[config.mk]
export PLATFORM = asap7
export DESIGN_NAME = cryptoveril_pipe
export DESIGN_NICKNAME = d
export VERILOG_FILES = /design/src/rtl/cryptoveril_pipe.sv
export SDC_FILE = /design/constraint.sdc
export NUM_CORES = 1
export LEC_CHECK = 0
export ABC_AREA = 1
export BUFFER_PORTS_ARGS = -buffer_cell BUFx2_ASAP7_75t_R
export CAP_MARGIN = 10
export CORE_MARGIN = 1
export CORE_UTILIZATION = 34
export CORNER = TC
export CTS_BUF_LIST = BUFx4_ASAP7_75t_R
export CTS_CLUSTER_DIAMETER = 40
export DETAILED_ROUTE_END_ITERATION = 12
export HOLD_SLACK_MARGIN = 8.0
export PLACE_DENSITY = 0.62
export SYNTH_ARGS = -nofsm -noshare
export SYNTH_HDL_FRONTEND = slang
export SYNTH_SLANG_ARGS = --single-unit
[constraint.sdc]
# times in ps, capacitances in fF
create_clock -name clk1 -period 632 [get_ports clk1]
set_input_delay 126.4 -clock clk1 [delete_from_list [all_inputs] [get_ports clk1]]
set_output_delay 126.4 -clock clk1 [all_outputs]
set_load 2 [all_outputs]
[src/rtl/cryptoveril_pipe.sv]
// Iterative add-rotate-xor block cipher with valid/ready handshakes.
// One round step (xor, rotate, add) executes per clock; ROUNDS rounds per word.
module cryptoveril_pipe #(
   parameter int unsigned DATA_W = 16,
   parameter int unsigned KEY_W  = 5,
   parameter int unsigned ROUNDS = 3
) (
   input  logic              clk1,
   input  logic              rst,
   input  logic              mode,
   input  logic              key_ld,
   input  logic [KEY_W-1:0]  key_in,
   input  logic              in_valid,
   output logic              in_ready,
   input  logic [DATA_W-1:0] in_data,
   output logic              out_valid,
   input  logic              out_ready,
   output logic [DATA_W-1:0] out_data,
   output logic              busy
);

   localparam int unsigned      CNT_W  = (ROUNDS > 1) ? $clog2(ROUNDS) : 1;
   localparam int unsigned      SH_W   = (DATA_W > 1) ? $clog2(DATA_W) : 1;
   localparam logic [CNT_W-1:0] LAST_R = CNT_W'(ROUNDS - 1);

   typedef enum logic [2:0] {IDLE, S1, S2, S3, DONE} state_t;

   state_t            state;
   logic [KEY_W-1:0]  key_q;
   logic [KEY_W-1:0]  op_key;
   logic [KEY_W-1:0]  rk;
   logic [CNT_W-1:0]  cnt;
   logic [DATA_W-1:0] x;
   logic [DATA_W-1:0] k_exp;
   logic [DATA_W-1:0] rot_l;
   logic [DATA_W-1:0] rot_r;
   logic [DATA_W-1:0] s3_val;
   logic [SH_W-1:0]   sh;
   logic              dec;
   logic              last_round;

   // Round key and its bitwise expansion to the datapath width
   assign rk = op_key + KEY_W'(cnt);

   for (genvar g = 0; g < int'(DATA_W); g++) begin : g_exp
      assign k_exp[g] = rk[g % KEY_W];
   end

   assign sh         = SH_W'(32'(rk) % DATA_W);
   assign rot_l      = (x << sh) | (x >> (DATA_W - 32'(sh)));
   assign rot_r      = (x >> sh) | (x << (DATA_W - 32'(sh)));
   assign s3_val     = dec ? (x ^ k_exp) : (x + k_exp);
   assign last_round = dec ? (cnt == '0) : (cnt == LAST_R);

   always_ff @(posedge clk1 or posedge rst) begin
      if (rst) begin
         state     <= IDLE;
         key_q     <= '0;
         op_key    <= '0;
         cnt       <= '0;
         x         <= '0;
         dec       <= 1'b0;
         in_ready  <= 1'b0;
         out_valid <= 1'b0;
         out_data  <= '0;
         busy      <= 1'b0;
      end else begin
         // The key register follows key_ld at all times; the operation uses op_key
         if (key_ld) key_q <= key_in;

         case (state)
            IDLE: begin
               in_ready <= 1'b1;
               if (in_valid && in_ready) begin
                  x        <= in_data;
                  dec      <= mode;
                  op_key   <= key_ld ? key_in : key_q;
                  cnt      <= mode ? LAST_R : '0;
                  in_ready <= 1'b0;
                  busy     <= 1'b1;
                  state    <= S1;
               end
            end
            S1: begin
               x     <= dec ? (x - k_exp) : (x ^ k_exp);
               state <= S2;
            end
            S2: begin
               x     <= dec ? rot_r : rot_l;
               state <= S3;
            end
            S3: begin
               x <= s3_val;
               if (last_round) begin
                  out_data  <= s3_val;
                  out_valid <= 1'b1;
                  state     <= DONE;
               end else begin
                  cnt   <= dec ? (cnt - CNT_W'(1)) : (cnt + CNT_W'(1));
                  state <= S1;
               end
            end
            DONE: begin
               // Release returns to IDLE with in_ready already high for the next cycle
               if (out_ready) begin
                  out_valid <= 1'b0;
                  busy      <= 1'b0;
                  in_ready  <= 1'b1;
                  state     <= IDLE;
               end
            end
            default: state <= IDLE;
         endcase
      end
   end

endmodule

==> flow_summary.toml, run 1 <==
[cts]
cts_setup_buffers = 0
clk_latency_ps = 63
cts_buffer_depth = 2
path_clk_slew_ps = 34
root_buffer = "BUFx4"
cts_hold_buf = 0
cts_tree = "done"
cts_max_level = 2
cts_resized = 0
clock_sinks = 51
cts_buffers = 5

[critical_path]
slowest_stage = "XOR2x2"
critPathArrivalTime_ps = 626
crit_path_max_fanout = 43
start_kind = "register"
path_buf_inv = 3
critPathKind = "reg -> reg"
r2r-end = "x[6]"
r2r_start = "cnt[0]"
endpoint_kind = "register"
critPathMaxStageDelay_ps = 92
critPathLaunch = "cnt[0]"
r2r_slack_ps = 65
crit_family = "simple AND/OR/NAND/NOR gates"
crit_required_ps = 692
crit_chain = "NOR2x1, INVx1, FAx1, BUFx6f, NOR2x2, XOR2x2, NOR3x1, INVx1, OA21x2, NAND2x1, OA21x2, AOI21x1, AOI21x1"
reg2reg_depth = 13

[synth]
ys_ff_latch = 51
yosysWarnings = 1
synth_ff_type = "DFFASRHQNx1"
ys_types = 40
synth_area_per_cell_um2 = 0.111
yosysSeqAreaShare_pct = 16.1
synth_area_leader_cell = "DFFASRHQNx1"
synthTopCellsByCount = "NAND2x1, OAI21x1, AOI21x1"
syn-cell-area_um2 = 120
synthCells = 1084
synth.top_cell.area_share_pct = 16.1
yosysMostFrequentCell = "NAND2x1"
ys_top_cells_by_area = "DFFASRHQNx1, NAND2x1, OAI21x1"
ys_async_sr_fraction_pct = 100

[global_routing]
grt_pass1_wl_um = 4770
grt_start_max_net_pins = 52
track_usage_pct = 8.71
grt_remaining_overflow = 0
grt_pass1_vias = 8530

[floorplanning]
placementRows = 69
fp.dieW_um = 20.8
io_pins = 46
die_y_um = 20.8
coreArea_um2 = 349
dieArea_um2 = 432
initial_utilization_pct = 34.4

[route]
dr.max_layer_used = "M6"
wl_um = 3120
vias = 9670
wl_per_cell_um = 2.44
wl_m4_um = 264
vias_per_cell = 7.55
m2_length_um = 1250
wl_m3_um = 1550
ant_nets = 0
route.detailed.drc = 0
drt_iter0_drc = 111
first_pass_iters = 4

[timing]
slew_headroom_pct = 23.4
slew_violations = 0
worstMarginPinSlew_ps = 245
min_period_over_period_pct = 89.7
period_minus_slack_ps = 567
setup_viol = 0
setup_tns_ps = 0
skew_ps = 5.32
report.final.hold_viol_count = 0
rsz0062_at_grt = "no"
fmax_mhz = 1760

[placed_design]
dpl.hpwl_um = 2470
portBuffers = 45
gp_congestion = 0.611
placed_cell_area_um2 = 125

[layout]
multi_input_area_um2 = 89.5
finalNetCount = 1170
drive_gt1_share_pct = 19.6
n_antenna_cell = 0
area_growth_syn_to_layout_pct = 5.17
fillerInstances = 1816
design_area_um2 = 126
seq_area_um2 = 19.3

[worst_hold_path]
holdPathStages = 1
min_from = "out_valid"
hp-class = "reg -> reg"
min_to = "out_valid"

[run_status]
outcome = "finished clean"

[run]
maxCapViolations = 0
-- worst max path at each step --
stage	end	slack, ps	cells past startpoint
finish	x[6]	65	13
global route	x[6]	54	13
CTS	x[10]	83	17
detailed placement	x[12]	83	16
global placement	x[12]	92	16
floorplan	x[14]	143	19
-- flip-flops by register name, summed over array words and instances, names as in the netlist --
signal,cells
key_q,5
x,16
out_data,16
busy,1
op_key,5
cnt,2
out_valid,1
in_ready,1
state,3
dec,1
-- routing by layer --
| layer | GRT usage [%] | up-vias |
|---|---|---|
| M1 | - | 3618 |
| M5 | 1.03 | 3 |
| M3 | 18.0 | 576 |
| M2 | 21.5 | 5424 |
| M4 | 1.40 | 49 |
| M7 | 0 | - |
| M6 | 0 | 0 |
-- logic make-up after synthesis --
logic type | after synthesis | synth area share [%]
xor+xnor | 28 | 3.76
flops | 51 | 16.1
simple gates | 428 | 34.0
other cells | 1 | 0.0365
buf+inv | 180 | 9.22
compound gates | 387 | 35.8
fa+ha+maj | 9 | 1.11
-- layout make-up --
cell class / count / share of cell area [%]
tap: 138 / 3.19
inverter: 123 / 4.47
clock buffer: 5 / 0.405
multi-input combinational: 852 / 71.0
clock inverter: 3 / 0.347
sequential: 51 / 15.3
timing repair buffer: 57 / 3.53
tie: 51 / 1.77
-- metrics by stage --
stage	hold WS (ps)	cells	util, %	setup slack, ps
CTS	56.8	1280	36.1	82.7
global route	58.1	1280	36.1	53.9
floorplan	55.3	1134	-	143
finish	56.5	1280	36.1	65.3
global placement	57.4	1272	35.9	92.0
detailed placement	58.0	1272	35.9	83.1
-- worst register-to-register path: stages, from the launching register on --
cell and delay, ps:
DFFASRHQNx1 82, NOR2x1 28, INVx1 19, FAx1 63, BUFx6f 44, NOR2x2 73, XOR2x2 93, NOR3x1 45
INVx1 26, OA21x2 28, NAND2x1 9, OA21x2 24, AOI21x1 15, AOI21x1 17
-- cell usage in the layout (no fill, tap or decap), types with 12 or more instances in the layout --
master / instances
OAI21x1: 125
OA21x2: 36
XOR2x2: 25
TIEHIx1: 51
AOI21x1: 118
NAND2x2: 12
NAND3x1: 15
OR3x1: 13
NOR2x1: 112
NOR3x1: 13
INVx1: 112
DFFASRHQNx1: 51
AND2x2: 52
AO21x1: 84
BUFx2: 45
AND3x1: 25
NAND2x1: 173
Power of run 1 is left out: the tool's default activity adds up to more than one toggle a clock period on the data nets, which glitch-free logic cannot reach.
==> inputs of run 2 (changes only) <==
--- a/config.mk
+++ b/config.mk
@@ -15,7 +15,7 @@
 export CTS_CLUSTER_DIAMETER = 40
 export DETAILED_ROUTE_END_ITERATION = 12
 export HOLD_SLACK_MARGIN = 8.0
-export PLACE_DENSITY = 0.62
+export PLACE_DENSITY = 0.63
 export SYNTH_ARGS = -nofsm -noshare
 export SYNTH_HDL_FRONTEND = slang
 export SYNTH_SLANG_ARGS = --single-unit
==> constraint.sdc (replaced) <==
# times in ps, capacitances in fF
create_clock -name clk1 -period 480 [get_ports clk1]
set_input_delay 96 -clock clk1 [delete_from_list [all_inputs] [get_ports clk1]]
set_output_delay 96 -clock clk1 [all_outputs]
set_load 2 [all_outputs]
==> flow_summary.toml, run 2 (synthesis gave the netlist of run 1 again) <==
[global_routing]
grt_pass1_wl_um = 4740
grt_start_max_net_pins = 40
grt_remaining_overflow = 0
grt_pass1_vias = 8664
track_usage_pct = 8.63

[timing]
report.final.hold_viol_count = 0
fmax_mhz = 2150
setup_viol = 0
worstMarginPinSlew_ps = 188
min_period_over_period_pct = 96.9
finalWorstSetupSlack_ps = 15.1
skew_ps = 5.77
rsz0062_at_grt = "yes"
slew_violations = 0
period_minus_slack_ps = 465
slew_headroom_pct = 41.4
setup_tns_ps = 0

[critical_path]
critPathKind = "reg -> reg"
critPathArrivalTime_ps = 511
crit_path_max_fanout = 3
crit_required_ps = 526
start_kind = "register"
endpoint_kind = "register"

[layout]
final_cell_mix = "NAND2x1, OAI21x1, AOI21x1"
mostFrequentLayoutCell = "NAND2x1"
finalNetCount = 1227
area_growth_syn_to_layout_pct = 10.3
final_cells = 1337
drive_gt1_share_pct = 24.2
reg.largest.list = "out_data (16), x (16)"
final_core_utilization_pct = 37.9
n_antenna_cell = 0

[cts]
cts_max_level = 2
root_buffer = "BUFx4"
cts_buffer_depth = 2
path_clk_slew_ps = 33
clk_latency_ps = 64
cts_buffers = 5
cts_hold_buf = 0
cts_tree = "done"
clock_sinks = 51

[floorplanning]
fp.dieW_um = 20.8
initial_utilization_pct = 34.4
coreArea_um2 = 349
placementRows = 69
dieArea_um2 = 432
io_pins = 46
die_y_um = 20.8

[worst_hold_path]
hp-class = "in -> reg"

[route]
ant_nets = 0
vias = 9767
wl_per_cell_um = 2.31
vias_per_cell = 7.31
wl_um = 3090
first_pass_iters = 4
route.detailed.drc = 0
drt_iter0_drc = 168

[placed_design]
gp_congestion = 0.617
dpl.hpwl_um = 2520
place_inst = 1307
portBuffers = 45
pre_cts_slack_ps = -27.2

[run_status]
outcome = "finished clean"

[run]
maxCapViolations = 0
## run 2: cell types whose count changed in the layout (fill, tap and decap cells not counted)
cell,delta
INVx1,-4
CKINVDCx6p67,+1
BUFx3,+42
INVx2,+1
INVx3,+2
BUFx4f,+3
INVx4,+1
BUFx6f,+12
NOR2x1,-3
NOR2x2,+3
NAND2x1,-2
NAND2x2,+2
CKINVDCx5p33,-1
## run 2: cell type report
type                       count  area [um2]
clock buffer                   5       0.510
fill                        1837         217
tap                          138        4.02
timing repair buffer         114        10.2
sequential                    51        19.3
tie                           51        2.23
inverter                     123        5.73
multi-input combinational    852        89.8
clock inverter                 3       0.496
## run 2: what timing repair did
item	in CTS	in global routing
gates resized for setup	0	15
pin swaps	2	22
setup endpoints to repair	23	17
setup buffers	3	19
## run 2: worst paths after layout
check	from	endpoint	slack (ps)	cells after the start
setup reg to reg	cnt[0]	x[14]	15	18
setup / recovery	cnt[0]	x[14]	15	18
hold reg to reg	out_valid	out_valid	57	1
min in group asynchronous	rst	cnt[1]	62	2
max in group asynchronous	rst	op_key[1]	325	3
hold / removal	out_ready	out_valid	43	2
## run 2: critical path: stages, from the launching register on
cell,delay [ps]
DFFASRHQNx1,69
NOR2x1,20
INVx2,12
FAx1,45
BUFx3,28
INVx3,10
NAND2x1,9
NAND2x1,24
INVx2,15
OAI21x1,19
OAI21x1,19
FAx1,36
AOI21x1,31
NOR2x1,29
INVx1,15
AOI21x1,17
OR2x2,23
NAND2x1,10
AOI21x1,12
## run 2: per-layer routing
| metal | up-vias | track usage, % | routed length (um) |
|---|---|---|---|
| M1 | 3733 | - | - |
| M7 | - | 0 | 0 |
| M2 | 5401 | 20.7 | 1190 |
| M3 | 592 | 18.1 | 1580 |
| M6 | 0 | 0 | 0 |
| M5 | 0 | 0.715 | 26 |
| M4 | 41 | 2.07 | 304 |
## run 2: per-stage QoR
| step | hold slack, ps | instance area (um2) |
|---|---|---|
| floorplan | 55.3 | 122 |
| global placement | 57.1 | 129 |
| detailed placement | 58.1 | 129 |
| CTS | 41.6 | 130 |
| global route | 40.9 | 132 |
| finish | 43.3 | 132 |
Power of run 2 is left out for the same reason.
